Note: the PDK is modified. The flow below ran on IHP SG13G2 with a modified .lib file, in which the cells' delays, pin capacitances and power were randomly rescaled. The results are therefore not those of the original IHP SG13G2. The other PDK files (.lef, .gds, wire RC) are unchanged.

--- src/rtl/acp_pkg.sv ---
// Shared types and constants for the two-requester ACP arbiter.
package acp_pkg;

    localparam int ACP_AW_DEFAULT = 32;
    localparam int ACP_DW_DEFAULT = 64;

    typedef enum logic [1:0] {
        RD_IDLE,
        RD_ADDR,
        RD_DATA
    } rd_state_t;

    typedef enum logic [1:0] {
        WR_IDLE,
        WR_ADDR,
        WR_DATA,
        WR_RESP
    } wr_state_t;

    // Non-coherent traffic bypasses the SCU; coherent traffic is snooped through it.
    localparam logic [3:0] ACP_CACHE_DEFAULT  = 4'b0011;
    localparam logic [4:0] ACP_USER_DEFAULT   = 5'b00000;
    localparam logic [3:0] ACP_CACHE_COHERENT = 4'b1111;
    localparam logic [4:0] ACP_USER_COHERENT  = 5'b00001;

endpackage

--- src/rtl/acp_rr_pick.sv ---
// Two-way round-robin pick: ptr names the requester preferred when both request.
module acp_rr_pick (
    input  logic [1:0] req,
    input  logic       ptr,
    output logic       grant_valid,
    output logic       grant_id
);

    assign grant_valid = |req;
    assign grant_id    = (req == 2'b11) ? ptr : req[1];

endmodule

--- src/rtl/acp_arbiter.sv ---
// Two-requester burst-level round-robin arbiter for the ACP master port.
// Define ACP_ARB_COHERENT_EN to tag all traffic coherent (cache 4'b1111, user 5'b00001).
module acp_arbiter
    import acp_pkg::*;
#(
    parameter int AW = ACP_AW_DEFAULT,
    parameter int DW = ACP_DW_DEFAULT
) (
    input  logic            clk,
    input  logic            rst_n,
    input  logic [AW-1:0]   s0_araddr,
    input  logic [7:0]      s0_arlen,
    input  logic [2:0]      s0_arsize,
    input  logic [1:0]      s0_arburst,
    input  logic [2:0]      s0_arprot,
    input  logic            s0_arvalid,
    output logic            s0_arready,
    output logic [DW-1:0]   s0_rdata,
    output logic [1:0]      s0_rresp,
    output logic            s0_rlast,
    output logic            s0_rvalid,
    input  logic            s0_rready,
    input  logic [AW-1:0]   s0_awaddr,
    input  logic [7:0]      s0_awlen,
    input  logic [2:0]      s0_awsize,
    input  logic [1:0]      s0_awburst,
    input  logic [2:0]      s0_awprot,
    input  logic            s0_awvalid,
    output logic            s0_awready,
    input  logic [DW-1:0]   s0_wdata,
    input  logic [DW/8-1:0] s0_wstrb,
    input  logic            s0_wlast,
    input  logic            s0_wvalid,
    output logic            s0_wready,
    output logic [1:0]      s0_bresp,
    output logic            s0_bvalid,
    input  logic            s0_bready,
    input  logic [AW-1:0]   s1_araddr,
    input  logic [7:0]      s1_arlen,
    input  logic [2:0]      s1_arsize,
    input  logic [1:0]      s1_arburst,
    input  logic [2:0]      s1_arprot,
    input  logic            s1_arvalid,
    output logic            s1_arready,
    output logic [DW-1:0]   s1_rdata,
    output logic [1:0]      s1_rresp,
    output logic            s1_rlast,
    output logic            s1_rvalid,
    input  logic            s1_rready,
    input  logic [AW-1:0]   s1_awaddr,
    input  logic [7:0]      s1_awlen,
    input  logic [2:0]      s1_awsize,
    input  logic [1:0]      s1_awburst,
    input  logic [2:0]      s1_awprot,
    input  logic            s1_awvalid,
    output logic            s1_awready,
    input  logic [DW-1:0]   s1_wdata,
    input  logic [DW/8-1:0] s1_wstrb,
    input  logic            s1_wlast,
    input  logic            s1_wvalid,
    output logic            s1_wready,
    output logic [1:0]      s1_bresp,
    output logic            s1_bvalid,
    input  logic            s1_bready,
    output logic [AW-1:0]   m_araddr,
    output logic [7:0]      m_arlen,
    output logic [2:0]      m_arsize,
    output logic [1:0]      m_arburst,
    output logic [2:0]      m_arprot,
    output logic [3:0]      m_arcache,
    output logic [4:0]      m_aruser,
    output logic            m_arvalid,
    input  logic            m_arready,
    input  logic [DW-1:0]   m_rdata,
    input  logic [1:0]      m_rresp,
    input  logic            m_rlast,
    input  logic            m_rvalid,
    output logic            m_rready,
    output logic [AW-1:0]   m_awaddr,
    output logic [7:0]      m_awlen,
    output logic [2:0]      m_awsize,
    output logic [1:0]      m_awburst,
    output logic [2:0]      m_awprot,
    output logic [3:0]      m_awcache,
    output logic [4:0]      m_awuser,
    output logic            m_awvalid,
    input  logic            m_awready,
    output logic [DW-1:0]   m_wdata,
    output logic [DW/8-1:0] m_wstrb,
    output logic            m_wlast,
    output logic            m_wvalid,
    input  logic            m_wready,
    input  logic [1:0]      m_bresp,
    input  logic            m_bvalid,
    output logic            m_bready
);

`ifdef ACP_ARB_COHERENT_EN
    localparam logic [3:0] CACHE_VAL = ACP_CACHE_COHERENT;
    localparam logic [4:0] USER_VAL  = ACP_USER_COHERENT;
`else
    localparam logic [3:0] CACHE_VAL = ACP_CACHE_DEFAULT;
    localparam logic [4:0] USER_VAL  = ACP_USER_DEFAULT;
`endif

    rd_state_t rd_state;
    wr_state_t wr_state;
    logic      rd_owner, rd_ptr, rd_gnt_valid, rd_gnt_id;
    logic      wr_owner, wr_ptr, wr_gnt_valid, wr_gnt_id;
    logic      rd_addr_ph, rd_data_ph, wr_addr_ph, wr_data_ph, wr_resp_ph;

    acp_rr_pick u_rd_pick (
        .req         ({s1_arvalid, s0_arvalid}),
        .ptr         (rd_ptr),
        .grant_valid (rd_gnt_valid),
        .grant_id    (rd_gnt_id)
    );

    acp_rr_pick u_wr_pick (
        .req         ({s1_awvalid, s0_awvalid}),
        .ptr         (wr_ptr),
        .grant_valid (wr_gnt_valid),
        .grant_id    (wr_gnt_id)
    );

    assign rd_addr_ph = (rd_state == RD_ADDR);
    assign rd_data_ph = (rd_state == RD_DATA);
    assign wr_addr_ph = (wr_state == WR_ADDR);
    assign wr_data_ph = (wr_state == WR_DATA);
    assign wr_resp_ph = (wr_state == WR_RESP);

    // Owner muxes are gated by phase so idle paths present all-zero outputs.
    assign m_araddr  = !rd_addr_ph ? '0 : (rd_owner ? s1_araddr  : s0_araddr);
    assign m_arlen   = !rd_addr_ph ? '0 : (rd_owner ? s1_arlen   : s0_arlen);
    assign m_arsize  = !rd_addr_ph ? '0 : (rd_owner ? s1_arsize  : s0_arsize);
    assign m_arburst = !rd_addr_ph ? '0 : (rd_owner ? s1_arburst : s0_arburst);
    assign m_arprot  = !rd_addr_ph ? '0 : (rd_owner ? s1_arprot  : s0_arprot);
    assign m_arvalid = rd_addr_ph & (rd_owner ? s1_arvalid : s0_arvalid);
    assign m_arcache = CACHE_VAL;
    assign m_aruser  = USER_VAL;
    assign m_rready  = rd_data_ph & (rd_owner ? s1_rready : s0_rready);

    assign s0_arready = rd_addr_ph & ~rd_owner & m_arready;
    assign s1_arready = rd_addr_ph &  rd_owner & m_arready;
    assign s0_rvalid  = rd_data_ph & ~rd_owner & m_rvalid;
    assign s1_rvalid  = rd_data_ph &  rd_owner & m_rvalid;
    assign s0_rdata   = (rd_data_ph & ~rd_owner) ? m_rdata : '0;
    assign s1_rdata   = (rd_data_ph &  rd_owner) ? m_rdata : '0;
    assign s0_rresp   = (rd_data_ph & ~rd_owner) ? m_rresp : '0;
    assign s1_rresp   = (rd_data_ph &  rd_owner) ? m_rresp : '0;
    assign s0_rlast   = rd_data_ph & ~rd_owner & m_rlast;
    assign s1_rlast   = rd_data_ph &  rd_owner & m_rlast;

    assign m_awaddr  = !wr_addr_ph ? '0 : (wr_owner ? s1_awaddr  : s0_awaddr);
    assign m_awlen   = !wr_addr_ph ? '0 : (wr_owner ? s1_awlen   : s0_awlen);
    assign m_awsize  = !wr_addr_ph ? '0 : (wr_owner ? s1_awsize  : s0_awsize);
    assign m_awburst = !wr_addr_ph ? '0 : (wr_owner ? s1_awburst : s0_awburst);
    assign m_awprot  = !wr_addr_ph ? '0 : (wr_owner ? s1_awprot  : s0_awprot);
    assign m_awvalid = wr_addr_ph & (wr_owner ? s1_awvalid : s0_awvalid);
    assign m_awcache = CACHE_VAL;
    assign m_awuser  = USER_VAL;
    assign m_wdata   = !wr_data_ph ? '0 : (wr_owner ? s1_wdata : s0_wdata);
    assign m_wstrb   = !wr_data_ph ? '0 : (wr_owner ? s1_wstrb : s0_wstrb);
    assign m_wlast   = wr_data_ph & (wr_owner ? s1_wlast  : s0_wlast);
    assign m_wvalid  = wr_data_ph & (wr_owner ? s1_wvalid : s0_wvalid);
    assign m_bready  = wr_resp_ph & (wr_owner ? s1_bready : s0_bready);

    assign s0_awready = wr_addr_ph & ~wr_owner & m_awready;
    assign s1_awready = wr_addr_ph &  wr_owner & m_awready;
    assign s0_wready  = wr_data_ph & ~wr_owner & m_wready;
    assign s1_wready  = wr_data_ph &  wr_owner & m_wready;
    assign s0_bvalid  = wr_resp_ph & ~wr_owner & m_bvalid;
    assign s1_bvalid  = wr_resp_ph &  wr_owner & m_bvalid;
    assign s0_bresp   = (wr_resp_ph & ~wr_owner) ? m_bresp : '0;
    assign s1_bresp   = (wr_resp_ph &  wr_owner) ? m_bresp : '0;

    // Pointer moves to the other requester only once a whole burst retires.
    always_ff @(posedge clk or negedge rst_n) begin
        if (!rst_n) begin
            rd_state <= RD_IDLE;
            rd_owner <= 1'b0;
            rd_ptr   <= 1'b0;
        end else begin
            case (rd_state)
                RD_IDLE: if (rd_gnt_valid) begin
                    rd_owner <= rd_gnt_id;
                    rd_state <= RD_ADDR;
                end
                RD_ADDR: if (m_arvalid && m_arready) rd_state <= RD_DATA;
                RD_DATA: if (m_rvalid && m_rready && m_rlast) begin
                    rd_state <= RD_IDLE;
                    rd_ptr   <= ~rd_owner;
                end
                default: rd_state <= RD_IDLE;
            endcase
        end
    end

    always_ff @(posedge clk or negedge rst_n) begin
        if (!rst_n) begin
            wr_state <= WR_IDLE;
            wr_owner <= 1'b0;
            wr_ptr   <= 1'b0;
        end else begin
            case (wr_state)
                WR_IDLE: if (wr_gnt_valid) begin
                    wr_owner <= wr_gnt_id;
                    wr_state <= WR_ADDR;
                end
                WR_ADDR: if (m_awvalid && m_awready) wr_state <= WR_DATA;
                WR_DATA: if (m_wvalid && m_wready && m_wlast) wr_state <= WR_RESP;
                WR_RESP: if (m_bvalid && m_bready) begin
                    wr_state <= WR_IDLE;
                    wr_ptr   <= ~wr_owner;
                end
                default: wr_state <= WR_IDLE;
            endcase
        end
    end

endmodule
--- config.mk ---
export PLATFORM = ihp-sg13g2
export DESIGN_NAME = acp_arbiter
export DESIGN_NICKNAME = d
export VERILOG_FILES = /design/src/rtl/acp_pkg.sv /design/src/rtl/acp_rr_pick.sv /design/src/rtl/acp_arbiter.sv
export SDC_FILE = /design/constraint.sdc
export NUM_CORES = 1
export LEC_CHECK = 0
export ABC_CLOCK_PERIOD_IN_PS = 1200
export BUFFER_PORTS_ARGS = -buffer_cell sg13g2_buf_2
export CORE_AREA = 25 25 235 238
export DETAILED_ROUTE_END_ITERATION = 10
export DIE_AREA = 0 0 260 263
export GPL_TIMING_DRIVEN = 1
export LIB_FILES = /design/modified/sg13g2_stdcell_typ_1p20V_25C.lib
export RECOVER_POWER = 50
export SYNTH_ARGS = -nofsm -noshare
export SYNTH_HDL_FRONTEND = slang
export SYNTH_SLANG_ARGS = --single-unit
--- constraint.sdc ---
create_clock -name clk -period 1.2 [get_ports clk]
set_clock_uncertainty 0.05 [all_clocks]
set_input_delay 0.24 -clock clk [delete_from_list [all_inputs] [get_ports clk]]
set_output_delay 0.24 -clock clk [all_outputs]
set_load 0.02 [all_outputs]
--- ihp-sg13g2_excerpts/config.mk ---
# From ihp-sg13g2/config.mk (excerpt)
# The design's config.mk overrides what is set with ?=.
export DONT_USE_CELLS += \
sg13g2_lgcp_1 \
sg13g2_sighold \
sg13g2_slgcp_1 \
sg13g2_dfrbp_2
export MIN_ROUTING_LAYER    ?= Metal2
export MAX_ROUTING_LAYER    ?= Metal5
--- ihp-sg13g2_excerpts/tech.lef ---
# From ihp-sg13g2/lef/sg13g2_tech.lef (excerpt)
LAYER Metal1
  TYPE ROUTING ;
  DIRECTION HORIZONTAL ;
  PITCH 0.42 ;
  WIDTH 0.16 ;
END Metal1
LAYER Metal2
  TYPE ROUTING ;
  DIRECTION VERTICAL ;
  PITCH 0.48 ;
  WIDTH 0.20 ;
END Metal2
LAYER Metal3
  TYPE ROUTING ;
  DIRECTION HORIZONTAL ;
  PITCH 0.42 ;
  WIDTH 0.20 ;
END Metal3
LAYER Metal4
  TYPE ROUTING ;
  DIRECTION VERTICAL ;
  PITCH 0.48 ;
  WIDTH 0.20 ;
END Metal4
LAYER Metal5
  TYPE ROUTING ;
  DIRECTION HORIZONTAL ;
  PITCH 0.42 ;
  WIDTH 0.20 ;
END Metal5
# From ihp-sg13g2/lef/sg13g2_stdcell.lef (excerpt)
SITE CoreSite
  CLASS CORE ;
  SIZE 0.48 BY 3.78 ;
END CoreSite
--- ihp-sg13g2_excerpts/setRC.tcl ---
# From ihp-sg13g2/setRC.tcl (excerpt)
# Resistance in kohm and capacitance in pF, per um of wire. Final timing uses extracted values instead.
set_layer_rc -layer Metal2 -resistance 2.53519E-03 -capacitance 1.69121E-04
set_layer_rc -layer Metal3 -resistance 1.54329E-03 -capacitance 1.82832E-04
set_layer_rc -layer Metal4 -resistance 6.31424E-04 -capacitance 1.66454E-04
set_layer_rc -layer Metal5 -resistance 6.84051E-04 -capacitance 8.57431E-05
set_wire_rc -signal -resistance 2.07259E-03 -capacitance 1.73072E-04
set_wire_rc -clock -resistance 2.48603E-03 -capacitance 1.44812E-04
--- ihp-sg13g2_excerpts/modified/cells.lib ---
/* modified .lib (not the original values) */
/* Excerpt of the modified library that the flow read. It holds, for a selection of cell families,
   the type with the most instances after synthesis of the first run. Some cells of the worst setup
   path after layout of the first run are included. Delay tables are given for some arcs of that
   path, cut to the rows and columns near its slews and loads. The other tables are samples, cut to
   their first index points. Other cells, attributes and tables are omitted. */
/* /design/modified/sg13g2_stdcell_typ_1p20V_25C.lib (modified) */
library (sg13g2_stdcell_typ_1p20V_25C) {
  delay_model : table_lookup;
  capacitive_load_unit (1,pf);
  leakage_power_unit : "1pW";
  time_unit : "1ns";
  voltage_unit : "1V";
  nom_voltage : 1.2;
  power_lut_template (POWER_7x7ds1) {
    variable_1 : input_transition_time;
    variable_2 : total_output_net_capacitance;
  }
  lu_table_template (TIMING_DELAY_7x7ds1) {
    variable_1 : input_net_transition;
    variable_2 : total_output_net_capacitance;
  }
  cell (sg13g2_a21o_1) {
    area : 12.7008;
    cell_leakage_power : 112.39;
    pin (X) {
      direction : "output";
      function : "((A1*A2)+B1)";
      timing () {
        related_pin : "A1";
        timing_sense : positive_unate;
        timing_type : combinational;
        cell_rise (TIMING_DELAY_7x7ds1) {
          index_1 ("0.0186, 0.0966");
          index_2 ("0.001, 0.0234, 0.039");
          values ( \
            "0.0920763, 0.172664, 0.222839", \
            "0.132973, 0.213703, 0.263854" \
          );
        }
      }
    }
    pin (A1) {
      direction : "input";
      capacitance : 0.00279911;
    }
    pin (A2) {
      direction : "input";
      capacitance : 0.00289156;
    }
    pin (B1) {
      direction : "input";
      capacitance : 0.00271058;
    }
  }
  cell (sg13g2_and2_1) {
    area : 9.072;
    cell_leakage_power : 151.371;
    pin (X) {
      direction : "output";
      function : "(A*B)";
      timing () {
        related_pin : "A";
        timing_sense : positive_unate;
        timing_type : combinational;
        cell_rise (TIMING_DELAY_7x7ds1) {
          index_1 ("0.0186, 0.0966");
          index_2 ("0.001, 0.0234");
          values ( \
            "0.0987833, 0.201272", \
            "0.146746, 0.250685" \
          );
        }
      }
      internal_power () {
        related_pin : "B";
        rise_power (POWER_7x7ds1) {
          index_1 ("0.0186, 0.0966, 0.174");
          index_2 ("0.001, 0.0234, 0.039");
          values ( \
            "0.0074695, 0.00785422, 0.00785646", \
            "0.00723385, 0.00757823, 0.00767032", \
            "0.00719092, 0.00747799, 0.00751122" \
          );
        }
      }
    }
    pin (A) {
      direction : "input";
      capacitance : 0.00241543;
    }
    pin (B) {
      direction : "input";
      capacitance : 0.00240931;
    }
  }
  cell (sg13g2_buf_1) {
    area : 7.2576;
    cell_leakage_power : 78.3251;
    pin (X) {
      direction : "output";
      function : "A";
    }
    pin (A) {
      direction : "input";
      capacitance : 0.002535;
    }
  }
  cell (sg13g2_buf_16) {
    area : 45.36;
    pin (X) {
      direction : "output";
      function : "A";
      timing () {
        related_pin : "A";
        timing_sense : positive_unate;
        timing_type : combinational;
        cell_rise (TIMING_DELAY_7x7ds1) {
          index_1 ("0.0186, 0.0966");
          index_2 ("0.001, 0.3744");
          values ( \
            "0.0565293, 0.131241", \
            "0.0945461, 0.170464" \
          );
        }
      }
    }
    pin (A) {
      direction : "input";
      capacitance : 0.0190959;
    }
  }
  cell (sg13g2_buf_2) {
    area : 9.072;
    pin (X) {
      direction : "output";
      function : "A";
      timing () {
        related_pin : "A";
        timing_sense : positive_unate;
        timing_type : combinational;
        cell_rise (TIMING_DELAY_7x7ds1) {
          index_1 ("0.0186, 0.0966, 0.174");
          index_2 ("0.001, 0.0468, 0.078");
          values ( \
            "0.056629, 0.127464, 0.171667", \
            "0.0944435, 0.16637, 0.210524", \
            "0.11891, 0.192333, 0.236555" \
          );
        }
      }
    }
    pin (A) {
      direction : "input";
      capacitance : 0.00293357;
    }
  }
  cell (sg13g2_dfrbpq_1) {
    area : 48.9888;
    cell_leakage_power : 643.25;
    pin (Q) {
      direction : "output";
      function : "IQ";
    }
    pin (CLK) {
      direction : "input";
      capacitance : 0.00357289;
    }
    pin (D) {
      direction : "input";
      capacitance : 0.00183131;
    }
    pin (RESET_B) {
      direction : "input";
      capacitance : 0.00656179;
    }
    ff (IQ,IQN) {
      clear : "RESET_B'";
      clocked_on : "CLK";
      next_state : "D";
    }
  }
  cell (sg13g2_dfrbpq_2) {
    area : 50.8032;
    pin (Q) {
      direction : "output";
      function : "IQ";
      timing () {
        related_pin : "CLK";
        timing_sense : non_unate;
        timing_type : rising_edge;
        cell_rise (TIMING_DELAY_7x7ds1) {
          index_1 ("0.0186, 0.0966, 0.174");
          index_2 ("0.001, 0.0468, 0.078");
          values ( \
            "0.170829, 0.24403, 0.28846", \
            "0.209129, 0.282321, 0.326717", \
            "0.235329, 0.308505, 0.35286" \
          );
        }
      }
    }
    pin (CLK) {
      direction : "input";
      capacitance : 0.00358499;
    }
    pin (D) {
      direction : "input";
      capacitance : 0.00183603;
    }
    pin (RESET_B) {
      direction : "input";
      capacitance : 0.00661863;
    }
    ff (IQ,IQN) {
      clear : "RESET_B'";
      clocked_on : "CLK";
      next_state : "D";
    }
  }
  cell (sg13g2_inv_1) {
    area : 5.4432;
    cell_leakage_power : 51.0326;
    pin (Y) {
      direction : "output";
      function : "!(A)";
      timing () {
        related_pin : "A";
        timing_sense : negative_unate;
        timing_type : combinational;
        cell_rise (TIMING_DELAY_7x7ds1) {
          index_1 ("0.0186, 0.0966");
          index_2 ("0.001, 0.0234, 0.039");
          values ( \
            "0.0187139, 0.0772562, 0.116605", \
            "0.0362484, 0.115915, 0.156831" \
          );
        }
      }
    }
    pin (A) {
      direction : "input";
      capacitance : 0.00298215;
    }
  }
  cell (sg13g2_mux2_1) {
    area : 18.144;
    cell_leakage_power : 162.584;
    pin (X) {
      direction : "output";
      function : "(!S*A0)+(S*A1)";
      timing () {
        related_pin : "A0";
        timing_sense : positive_unate;
        timing_type : combinational;
        cell_rise (TIMING_DELAY_7x7ds1) {
          index_1 ("0.0186, 0.0966, 0.174");
          index_2 ("0.001, 0.0234");
          values ( \
            "0.0730967, 0.138437", \
            "0.105955, 0.171603", \
            "0.128315, 0.194789" \
          );
        }
      }
    }
    pin (A0) {
      direction : "input";
      capacitance : 0.00275274;
    }
    pin (A1) {
      direction : "input";
      capacitance : 0.00285576;
    }
    pin (S) {
      direction : "input";
      capacitance : 0.00499981;
    }
  }
  cell (sg13g2_nand3_1) {
    area : 9.072;
    cell_leakage_power : 87.1848;
    pin (Y) {
      direction : "output";
      function : "!(A*B*C)";
      timing () {
        related_pin : "A";
        timing_sense : negative_unate;
        timing_type : combinational;
        cell_rise (TIMING_DELAY_7x7ds1) {
          index_1 ("0.0186, 0.0966");
          index_2 ("0.001, 0.0234");
          values ( \
            "0.0225444, 0.0786607", \
            "0.0433789, 0.116484" \
          );
        }
      }
      internal_power () {
        related_pin : "C";
        rise_power (POWER_7x7ds1) {
          index_1 ("0.0186, 0.0966");
          index_2 ("0.001, 0.0234");
          values ( \
            "0.0022818, 0.00229337", \
            "0.00207582, 0.00218985" \
          );
        }
      }
    }
    pin (A) {
      direction : "input";
      capacitance : 0.00305256;
    }
    pin (B) {
      direction : "input";
      capacitance : 0.00319006;
    }
    pin (C) {
      direction : "input";
      capacitance : 0.00315792;
    }
  }
  cell (sg13g2_nor2_1) {
    area : 7.2576;
    cell_leakage_power : 91.2159;
    pin (Y) {
      direction : "output";
      function : "!(A+B)";
    }
    pin (A) {
      direction : "input";
      capacitance : 0.00443939;
    }
    pin (B) {
      direction : "input";
      capacitance : 0.00426183;
    }
  }
  cell (sg13g2_nor2b_2) {
    area : 12.7008;
    pin (Y) {
      direction : "output";
      function : "!(A+!B_N)";
      timing () {
        related_pin : "B_N";
        timing_sense : positive_unate;
        timing_type : combinational;
        cell_rise (TIMING_DELAY_7x7ds1) {
          index_1 ("0.0186, 0.0966");
          index_2 ("0.001, 0.0468, 0.078");
          values ( \
            "0.0911265, 0.248219, 0.352385", \
            "0.135237, 0.292467, 0.396964" \
          );
        }
      }
    }
    pin (A) {
      direction : "input";
      capacitance : 0.00828061;
    }
    pin (B_N) {
      direction : "input";
      capacitance : 0.00391349;
    }
  }
  cell (sg13g2_o21ai_1) {
    area : 9.072;
    cell_leakage_power : 124.107;
    pin (Y) {
      direction : "output";
      function : "!((A1+A2)*B1)";
      timing () {
        related_pin : "A1";
        timing_sense : negative_unate;
        timing_type : combinational;
        cell_rise (TIMING_DELAY_7x7ds1) {
          index_1 ("0.0186, 0.0966");
          index_2 ("0.001, 0.0234");
          values ( \
            "0.078873, 0.26388", \
            "0.112511, 0.302118" \
          );
        }
      }
      internal_power () {
        related_pin : "B1";
        rise_power (POWER_7x7ds1) {
          index_1 ("0.0186, 0.0966, 0.174");
          index_2 ("0.001, 0.0234");
          values ( \
            "0.00214041, 0.00278949", \
            "0.00194658, 0.00249118", \
            "0.00213398, 0.00230836" \
          );
        }
      }
    }
    pin (A1) {
      direction : "input";
      capacitance : 0.00458531;
    }
    pin (A2) {
      direction : "input";
      capacitance : 0.00454322;
    }
    pin (B1) {
      direction : "input";
      capacitance : 0.0043651;
    }
  }
  cell (sg13g2_or2_1) {
    area : 9.072;
    cell_leakage_power : 101.108;
    pin (X) {
      direction : "output";
      function : "(A+B)";
      timing () {
        related_pin : "A";
        timing_sense : positive_unate;
        timing_type : combinational;
        cell_rise (TIMING_DELAY_7x7ds1) {
          index_1 ("0.0186, 0.0966");
          index_2 ("0.001, 0.0234, 0.039");
          values ( \
            "0.0563667, 0.122341, 0.165774", \
            "0.0935304, 0.160028, 0.203514" \
          );
        }
      }
    }
    pin (A) {
      direction : "input";
      capacitance : 0.00313531;
    }
    pin (B) {
      direction : "input";
      capacitance : 0.00291734;
    }
  }
  cell (sg13g2_tiehi) {
    area : 7.2576;
    cell_leakage_power : 39.4849;
    pin (L_HI) {
      direction : "output";
      function : "1";
    }
  }
}
# results with the modified .lib
# Use of the excerpt's cells after synthesis of the first run
# synth_cell_usage
lib_cell	count	total_area_um2
inv_1	177	963.4
and2_1	139	1261.0
o21ai_1	121	1097.7
nand3_1	120	1088.6
nor2_1	57	413.7
a21o_1	53	673.1
buf_1	35	254.0
buf_2	33	299.4
dfrbpq_1	8	391.9
mux2_1	7	127.0
buf_16	6	272.2
or2_1	3	27.2
nor2b_2	1	12.7
tiehi	1	7.3
types not in the excerpt (18)	57	763.7
all cells	818	7653.0

# Cell delays on the worst setup path of the routed design of the first run
# Loads are pin plus wire capacitance. Wire resistance can move a delay away from a plain table lookup.
# layout_launch
kind	register -> output
launch_clk_at_ns	0.1261
# layout_arcs
lib_cell	pins	edges	input_wire_delay_ns	input_transition_ns	load_cap_pF	cell_delay_ns
dfrbpq_2	CLK to Q	rise to rise	0.0000	0.0251	0.0087	0.1863
nor2b_2	B_N to Y	rise to rise	0.0000	0.0331	0.0103	0.1311
and2_2	A to X	rise to rise	0.0001	0.0713	0.0325	0.2392
buf_8	A to X	rise to rise	0.0002	0.1219	0.0572	0.1253
buf_16	A to X	rise to rise	0.0004	0.0444	0.0693	0.0820
buf_2	A to X	rise to rise	0.0018	0.0315	0.0086	0.0746
and2_1	A to X	rise to rise	0.0001	0.0295	0.0085	0.1397
buf_2	A to X	rise to rise	0.0001	0.0689	0.0268	0.1210
# layout_path_end
arrival_time_ns	1.2285
required_ns	0.9100
slack_ns	-0.3185

# results with the modified .lib
==> run metrics, run 1 <==
status finished with violations; failing checks negative setup slack; CTS Hold Buffers Added 0; Metal3 wire length 25.91 mm; Yosys Warn Count 1; flop-to-flop setup slack 0.05 ns; Peak supply drop 26.26 mV; CTS Buffer Depth 2; io pins 764; largest net degree at the start of global routing 9; Fin Setup TNS -67.03 ns; Min Hold Slack 0.2687 ns; crit end category primary output; Slew Limit Fails 0; root buffer cell buf_8; final worst slack -0.3185 ns; leakage power 1228 nW; first-pass GRT wire length 76.00 mm; CTS tree done; Tapcells 0; Avg WL per Cell 34.25 um; DP HPWL roughly 52 mm; Worst-Margin Slew 0.3337 ns; global-route congestion overflow total 0; core area 0.04351 mm^2; fin util 0.4389; max cap viols 0; Commonest cells post-synth inv_1 (177), and2_1 (139), o21ai_1 (121); Yosys cell types 32; Hold Vio Cnt, Final 0; H-tree depth 1; Rel. slew slack 0.8669; Area growth syn-to-layout 149.5%; Metal4 Routed Length 1.620 mm; most numerous cell in the Yosys netlist inv_1; Synth Flop Type dfrbpq_1; number of global-route vias before repair around 8500; total power 0.01657 W; RSZ-0062 raised after global routing yes; FP Rows 55; ANT nets after route 0; Cell Count, Final, Fillers Out 1700; Power Dens Cells 867.6 mW/mm^2; DR vias/cell 5.047; initial core utilization 0.1759; port buffer count 745; Seq/Total Area, Yosys 0.05121; Residual DRC 0; syn avg cell area slightly above 9 um^2; GRT Total Usage 0.1027; max-fanout violation count 0; proportion of layout cells with a drive suffix above 1 0.5835; synthesized area 0.007653 mm^2; Critical Path Source Type flip-flop; routability congestion estimate 0.6363; Vias 8580; Die Y 263 um; Area contributors post-synth and2_1 (16%), o21ai_1 (14%), nand3_1 (14%); fmax 658.6 MHz; Clk Latency, worst-skew pair 0.13 ns; placed cells 1653; Die W 260 um; die area 0.06838 mm^2; Layout fillers 2755; Synth top area share 0.1648; Final Setup Violations 314; Final Critical Period 1.518 ns; Cells after Synth 818; period utilization 1.265; drt pass-1 iters 4; Antenna Diode Count 0; Initial DRC Count 523; min-delay worst type primary input to flip-flop; area leader, netlist and2_1; crit path max fanout 7; Metal2 wire length 30.64 mm; Setup CP Type flip-flop to primary output; drt total wl 58.23 mm; initial antenna violation count 0; Num CTS Buffers 3; number of synthesized register bits 8; clk slew on worst S/H paths around 0.030 ns; CP required 0.91 ns; Crit path arrival time 1.23 ns; nets@finish 2125; Clock Sink Count 8
[path summary, 6_finish.rpt]
path / cells past startpoint / endpoint / from
max in group asynchronous: 1 / rd_ptr$_DFFE_PN0P_ / rst_n
min in group asynchronous: 1 / wr_state[1]$_DFFE_PN0P_ / rst_n
worst min-delay path: 2 / rd_owner$_DFFE_PN0P_ / s0_arvalid
worst min register to register: 1 / rd_ptr$_DFFE_PN0P_ / rd_ptr$_DFFE_PN0P_
worst max register to register: 7 / rd_state[1]$_DFFE_PN0P_ / rd_state[1]$_DFFE_PN0P_
worst max-delay path: 7 / s0_rdata[24] / rd_state[1]$_DFFE_PN0P_
[critical path, stage by stage (launching register included)]
cell	delay (ns)
dfrbpq_2	0.19
nor2b_2	0.13
and2_2	0.24
buf_8	0.13
buf_16	0.08
buf_2	0.07
and2_1	0.14
buf_2	0.12
[metrics by stage]
stage	instance area (um^2)	setup slack (ns)
2_1_floorplan	7885	-0.03727
3_3_place_gp	15480	-0.1795
3_5_place_dp	15490	-0.3762
4_1_cts	18320	-0.3140
5_1_grt	19090	-0.3903
6_report	19090	-0.3185
[metal layers]
metal | vias to the layer above | global-route usage | part of all wire
Metal5 | - | 0.0003498 | 0.0010
Metal4 | 4 | 0.002586 | 0.028
Metal3 | 208 | 0.1659 | 0.45
Metal2 | 4082 | 0.2512 | 0.53
Metal1 | 4286 | - | -
[power breakdown]
part | internal (W) | switching [W] | total, W
clock network | 0.000220 | 0.0000915 | 0.000313
registers | 0.000531 | 0.0000896 | 0.000620
logic | 0.00871 | 0.00692 | 0.0156
total | 0.00946 | 0.00710 | 0.0166
[layout by cell type (no fill, tap or decap)]
master	netlist	layout
tielo	1	14
buf_4	3	20
nand2_1	2	1
tiehi	1	4
a21oi_1	3	3
inv_8	0	1
nand3_1	120	120
and2_1	139	96
nor2b_1	6	3
nand2_2	1	2
dfrbpq_1	8	2
nor2_1	57	33
nor3_1	9	3
nor2_2	1	25
nand4_1	4	4
nand2b_2	1	2
dfrbpq_2	0	6
a22oi_1	3	3
buf_8	13	131
mux2_1	7	7
and3_1	3	3
inv_1	177	176
nor3_2	0	6
buf_1	35	57
nor2b_2	1	4
nand3b_1	2	2
or2_2	1	1
buf_2	33	702
or2_1	3	3
buf_16	6	46
and2_2	2	45
inv_4	1	1
a21o_1	53	53
o21ai_1	121	121
[layout make-up]
class	instances	area [um^2]	area share
clock buffer	4	78.02	0.004086
timing repair buffer	952	12170	0.6374
inverter	178	987.0	0.05169
multi-input combinational	540	5325	0.2789
sequential	8	402.8	0.02109
tie	18	130.6	0.006842
[what timing repair did]
action,4_1_cts,5_1_grt
endpoints found under the setup margin,322,324
cloned,0,0
pin swaps,207,50
resized for setup,230,74
setup buffers,32,19
[registers in the layout, summed over array words and instances, names as in the netlist]
signal / flops
rd_owner: 1
wr_owner: 1
wr_ptr: 1
rd_ptr: 1
rd_state: 2
wr_state: 2
[kinds of logic after synthesis]
| logic type | count (synthesis) | synth area share |
|---|---|---|
| buffers and inverters | 268 | 0.2809 |
| multiplexers | 7 | 0.01660 |
| AND/OR/NAND/NOR | 353 | 0.4102 |
| other | 2 | 0.001897 |
| flip-flops | 8 | 0.05121 |
| AO/OA/AOI/OAI | 180 | 0.2392 |
Power figures use the tool's default switching activity.
==> inputs of run 2 (changes only) <==
--- a/config.mk
+++ b/config.mk
@@ -5,7 +5,7 @@
 export SDC_FILE = /design/constraint.sdc
 export NUM_CORES = 1
 export LEC_CHECK = 0
-export ABC_CLOCK_PERIOD_IN_PS = 1200
+export ABC_CLOCK_PERIOD_IN_PS = 1300
 export BUFFER_PORTS_ARGS = -buffer_cell sg13g2_buf_2
 export CORE_AREA = 25 25 235 238
 export DETAILED_ROUTE_END_ITERATION = 10
==> constraint.sdc (replaced) <==
create_clock -name clk -period 1.3 [get_ports clk]
set_clock_uncertainty 0.05 [all_clocks]
set_input_delay 0.26 -clock clk [delete_from_list [all_inputs] [get_ports clk]]
set_output_delay 0.26 -clock clk [all_outputs]
set_load 0.02 [all_outputs]
# results with the modified .lib
==> run metrics, run 2 (synthesis gave the netlist of run 1 again) <==
number of global-route vias before repair 8245 (-2.7%); GRT Metal2 Usage 0.2317 (-0.01955); switching power 0.006456 W (-9.1%); RSZ-0062 raised after global routing yes; clock network fraction of total power 0.020 (about the same); Die W 260 um (unchanged); fin util 0.4172 (-0.02168); Net Sw Frac 0.4486 (+0.01971); Worst-Margin Slew 0.3593 ns (+0.02563 ns); Metal3 GRT Util 0.1739 (+0.008081); placed cells 1630 (-1.4%); Residual DRC 0 (unchanged); Power Dens Cells 792.9 mW/mm^2 (-8.6%); commonest non-fill, non-tap cell in the layout buf_2; FF-to-FF Start wr_state[1]$_DFFE_PN0P_; GRT Metal4 Usage 0.002460 (-0.0001261); Initial DRC Count 547 (+4.6%); failing checks negative setup slack; Antenna Diode Count 0 (unchanged); final worst slack -0.2259 ns (+0.09260 ns); CTS Hold Buffers Added 0 (unchanged); largest net degree at the start of global routing 9 (unchanged); FP Rows 55 (unchanged); min-delay worst type flip-flop to flip-flop; H-tree depth 1 (unchanged); Hold Vio Cnt, Final 0 (unchanged); Die Y 263 um (unchanged); GRT busiest layer Metal2; Final Critical Period 1.526 ns; registers with the most flip-flops rd_state: 2 flops, wr_state: 2 flops; crit path from wr_state[1]$_DFFE_PN0P_; routability congestion estimate 0.6948 (+9.2%); fmax 655.4 MHz; combinational share of power 0.940 (-0.004); CP dominant cell by count buf_8; die area 0.06838 mm^2 (unchanged); Cell Count, Final, Fillers Out 1671 (-1.7%); Setup CP Type flip-flop to primary output; drt pass-1 iters 6 (+2); nets@finish 2097 (-1.3%); drt total wl 57.94 mm (-0.50%); Vias 8434 (-1.7%); Metal4 Routed Length 1.870 mm (+15%); Area growth syn-to-layout 137.2%; CTS Buffer Depth 2 (unchanged); Peak supply drop 13.91 mV (-47%); initial core utilization 0.1759 (unchanged); period utilization 1.174; Crit path arrival time 1.22 ns (about the same); proportion of layout cells with a drive suffix above 1 0.5643 (-0.01920); Final Setup Violations 309 (-1.6%); CTS tree done; DP HPWL 50.73 mm (-2.2%); first-pass GRT wire length 74.46 mm (-2.0%); Avg WL per Cell 34.67 um (+1.2%); global-route congestion overflow total 0 (unchanged); Clock Sink Count 8 (unchanged); crit path max fanout 8 (+1); core area 0.04351 mm^2 (unchanged); Metal3 wire length 27.45 mm (+5.9%); Internal Pwr Total 0.007936 W (-16%); slowest stage delay, CP 0.20 ns (-0.04 ns); io pins 764 (unchanged); CP required 0.99 ns (+0.08 ns); Num CTS Buffers 3 (unchanged); Fin Setup TNS -42.55 ns (+24.47 ns); GRT Total Usage 0.1006 (-0.002083); Rel. slew slack 0.8567 (-0.01022); leakage power 1253 nW (+2.1%); Layout fillers 2768 (+0.47%); Tapcells 0 (unchanged); multi-input logic area 0.005285 mm^2 (-0.75%); port buffer count 745 (unchanged); DR vias/cell 5.047 (about the same); max cap viols 0 (unchanged); CP cell instances buf_8, nand3b_1, buf_8, buf_16, buf_1, nor2_1, a21o_1, buf_2; root buffer cell buf_8; status finished with violations; share of power burned in registers 0.040 (+0.003); Slew Limit Fails 0 (unchanged); Slowest cell on crit path dfrbpq_2; Metal2 wire length 28.57 mm (-6.7%); Register Area 401.0 um^2 (-0.45%); crit end category primary output; max-fanout violation count 0 (unchanged); Critical Path Source Type flip-flop; Min Hold Slack 0.2730 ns (+0.004268 ns); initial antenna violation count 0 (unchanged); most frequent cells in the layout buf_2 (738), inv_1 (176), and2_1 (136), o21ai_1 (121), nand3_1 (120); clk slew on worst S/H paths 0.03 ns (about the same); hold_sp rd_ptr$_DFFE_PN0P_; Clk Latency, worst-skew pair 0.13 ns (about the same); total power 0.01439 W (-13%); ANT nets after route 0 (unchanged)
run 2: cell types whose count changed in the layout (fill, tap and decap cells not counted), moves of 7 or more:
cell and delta:
and2_2 -40, buf_1 -7, buf_8 -46, and2_1 +40
buf_4 -15, nor2_1 -16, nor2_2 +16, buf_2 +36
run 2: area by class of cell:
class | instances | area share
clock buffer | 3 | 0.003898
timing repair buffer | 924 | 0.6219
inverter | 178 | 0.05378
sequential | 8 | 0.02209
multi-input combinational | 540 | 0.2912
tie | 18 | 0.007197
run 2: final timing paths:
check                      cells after the start                       to  slack, ns
min in group asynchronous                      1  wr_state[1]$_DFFE_PN0P_       0.57
hold / removal                                 1       rd_ptr$_DFFE_PN0P_       0.27
max in group asynchronous                      1       wr_ptr$_DFFE_PN0P_       0.60
setup reg to reg                               8  wr_state[0]$_DFFE_PN0P_       0.19
setup / recovery                               8             m_awaddr[31]      -0.23
hold reg to reg                                1       rd_ptr$_DFFE_PN0P_       0.27
run 2: power by group through the flow:
stage                     clock network [W]  logic, W  registers (W)
after global routing               0.000306    0.0142       0.000593
after global placement                    0   0.00937       0.000553
after detailed placement                  0   0.00943       0.000555
after floorplan                           0   0.00511       0.000513
final                              0.000283    0.0135       0.000581
after CTS                          0.000293    0.0125       0.000566
run 2: critical path: cells and delay by family, from the launching register on:
| family | cells | cell delay, ns |
|---|---|---|
| buf+inv | 5 | 0.52 |
| compound gates | 1 | 0.12 |
| simple gates | 2 | 0.24 |
| flops | 1 | 0.20 |
run 2: stage by stage:
stage          setup slack [ns]  instance area, um^2
2_1_floorplan         -0.009717                 7769
3_3_place_gp            -0.1530                14850
3_5_place_dp            -0.1711                14850
4_1_cts                 -0.2096                17280
5_1_grt                 -0.3405                18150
6_report                -0.2259                18150
run 2: repair_timing:
| item | in CTS | in global routing |
|---|---|---|
| setup buffers | 32 | 23 |
| gates resized for setup | 227 | 92 |
| cloned | 0 | 0 |
| setup endpoints to repair | 319 | 320 |
| pin swaps | 179 | 87 |
run 2: routing by layer:
metal	part of all wire	vias up
Metal1	-	4250
Metal2	0.49	3935
Metal3	0.47	245
Metal4	0.032	4
Metal5	0.00079	-
==> inputs of run 3 (changes only) <==
--- a/config.mk
+++ b/config.mk
@@ -12,7 +12,6 @@
 export DIE_AREA = 0 0 260 263
 export GPL_TIMING_DRIVEN = 1
 export LIB_FILES = /design/modified/sg13g2_stdcell_typ_1p20V_25C.lib
-export RECOVER_POWER = 50
 export SYNTH_ARGS = -nofsm -noshare
 export SYNTH_HDL_FRONTEND = slang
 export SYNTH_SLANG_ARGS = --single-unit
# results with the modified .lib
==> run metrics, run 3 (synthesis gave the netlist of run 1 again) <==
Worst-Margin Slew 0.2208 ns (-0.1385 ns); Hold Path Stages 1 (unchanged); crit path from wr_state[1]$_DFFE_PN0P_; Slowest cell on crit path dfrbpq_2; max-fanout violation count 0 (unchanged); Rel. slew slack 0.9119 (+0.05522); Die Y 263 um (unchanged); status finished with violations; CTS Buffer Depth 2 (unchanged); FF-to-FF Start wr_state[1]$_DFFE_PN0P_; commonest non-fill, non-tap cell in the layout buf_2; Slew Limit Fails 0 (unchanged); DR vias/cell 5.049 (about the same); registers with the most flip-flops rd_state: 2 flops, wr_state: 2 flops; initial core utilization 0.1759 (unchanged); Crit path buffers/inverters 5 (unchanged); slowest stage delay, CP 0.20 ns (about the same); port buffer count 745 (unchanged); Clock Sink Count 8 (unchanged); crit end category primary output; Final Setup Violations 309 (unchanged); Antenna Diode Count 0 (unchanged); fin util 0.4172 (about the same); Initial DRC Count 542 (-0.91%); hold_sp rd_ptr$_DFFE_PN0P_; Hold Vio Cnt, Final 0 (unchanged); global-route congestion overflow total 0 (unchanged); FP Rows 55 (unchanged); Power Dens Cells 792.8 mW/mm^2 (about the same); core area 0.04351 mm^2 (unchanged); fmax 656.2 MHz (+0.12%); Setup CP Type flip-flop to primary output; Area growth syn-to-layout 137.2% (about the same); clk slew on worst S/H paths 0.03 ns (about the same); Avg WL per Cell 34.68 um (about the same); worst slack, placed -0.1711 ns (unchanged); failing checks negative setup slack; worst reg2reg path depth 8 (unchanged); ANT nets after route 0 (unchanged); root buffer cell buf_8; final worst slack -0.2240 ns (+0.001814 ns); Peak supply drop 13.91 mV (unchanged); first-pass GRT wire length 74.46 mm (unchanged); RSZ-0062 raised after global routing yes; delay-heaviest family, CP buffers and inverters; initial antenna violation count 0 (unchanged); CP required 0.99 ns (about the same); GRT Total Usage 0.1006 (unchanged); drt total wl 57.95 mm (about the same); Tapcells 0 (unchanged); Fin Setup TNS -42.52 ns (+0.03180 ns); period utilization 1.172 (-0.001395); largest net degree at the start of global routing 9 (unchanged); Hold EP rd_ptr$_DFFE_PN0P_; nets@finish 2097 (unchanged); CTS tree done; Final Critical Period 1.524 ns (-0.001814 ns); Residual DRC 0 (unchanged); number of global-route vias before repair 8245 (unchanged); io pins 764 (unchanged); Worst R2R End wr_state[0]$_DFFE_PN0P_; crit path max fanout 8 (unchanged); min-delay worst type flip-flop to flip-flop; DP HPWL 50.73 mm (unchanged); leakage power 1253 nW (about the same); drt pass-1 iters 6 (unchanged); CP cell instances buf_8, nand3b_1, buf_8, buf_16, buf_1, nor2_1, a21o_1, buf_2; Critical Path Source Type flip-flop; Crit path arrival time 1.21 ns (about the same); Vias 8437 (+0.036%); most frequent cells in the layout buf_2 (739), inv_1 (176), and2_1 (136), o21ai_1 (121), nand3_1 (120); H-tree depth 1 (unchanged); routability congestion estimate 0.6948 (unchanged); die area 0.06838 mm^2 (unchanged); Clk Latency, worst-skew pair 0.13 ns (about the same); Crit path depth 8 (unchanged); max cap viols 0 (unchanged); flop-to-flop setup slack 0.19 ns (about the same); Die W 260 um (unchanged); proportion of layout cells with a drive suffix above 1 0.5649 (+0.0005984); CP dominant cell by count buf_8; CTS Hold Buffers Added 0 (unchanged); Num CTS Buffers 3 (unchanged)
-- run 3: area by class of cell --
cell class                 instances  area (um^2)
timing repair buffer             924        11290
multi-input combinational        540         5285
clock buffer                       3        70.76
fill                            2769        25360
inverter                         178        976.1
sequential                         8        401.0
tie                               18        130.6
-- run 3: worst max path at each step --
stage | end | slack, ns
floorplan | s0_rdata[44] | -0.01
global placement | m_arlen[5] | -0.15
detailed placement | s0_rdata[6] | -0.17
CTS | m_arlen[7] | -0.21
global route | m_awaddr[31] | -0.34
finish | m_awaddr[31] | -0.22
-- run 3: timing repair --
item	4_1_cts	5_1_grt
resized for setup	227	92
gates cloned	0	0
setup buffers	32	23
setup endpoints to repair	319	320
hold endpoints to repair	0	0
pin swaps	179	87
-- run 3: worst reg2reg max path, delay by kind of cell, from the launching register on --
kind | cells | stage delay (ns)
buffers and inverters | 5 | 0.41
flip-flops | 1 | 0.20
AND/OR/NAND/NOR | 3 | 0.33
-- run 3: routing by layer --
layer / global-route usage / wire length (um)
Metal2: 0.2317 / 28660
Metal3: 0.1739 / 27460
Metal4: 0.002460 / 1782
Metal5: 0.0002499 / 46
-- run 3: report_power, final --
group          switching, W  internal, W
logic               0.00627      0.00725
registers         0.0000932     0.000487
clock network     0.0000876     0.000194
total               0.00646      0.00794
-- run 3: metrics by stage --
step	total power (W)	std cells	hold slack (ns)	instance area, um^2
after floorplan	0.005622	834	0.2492	7769
after global placement	0.009920	1630	0.2638	14850
after detailed placement	0.009983	1630	0.2640	14850
after CTS	0.01338	1662	0.2715	17280
after global routing	0.01509	1671	0.2879	18150
final	0.01439	1671	0.2730	18150
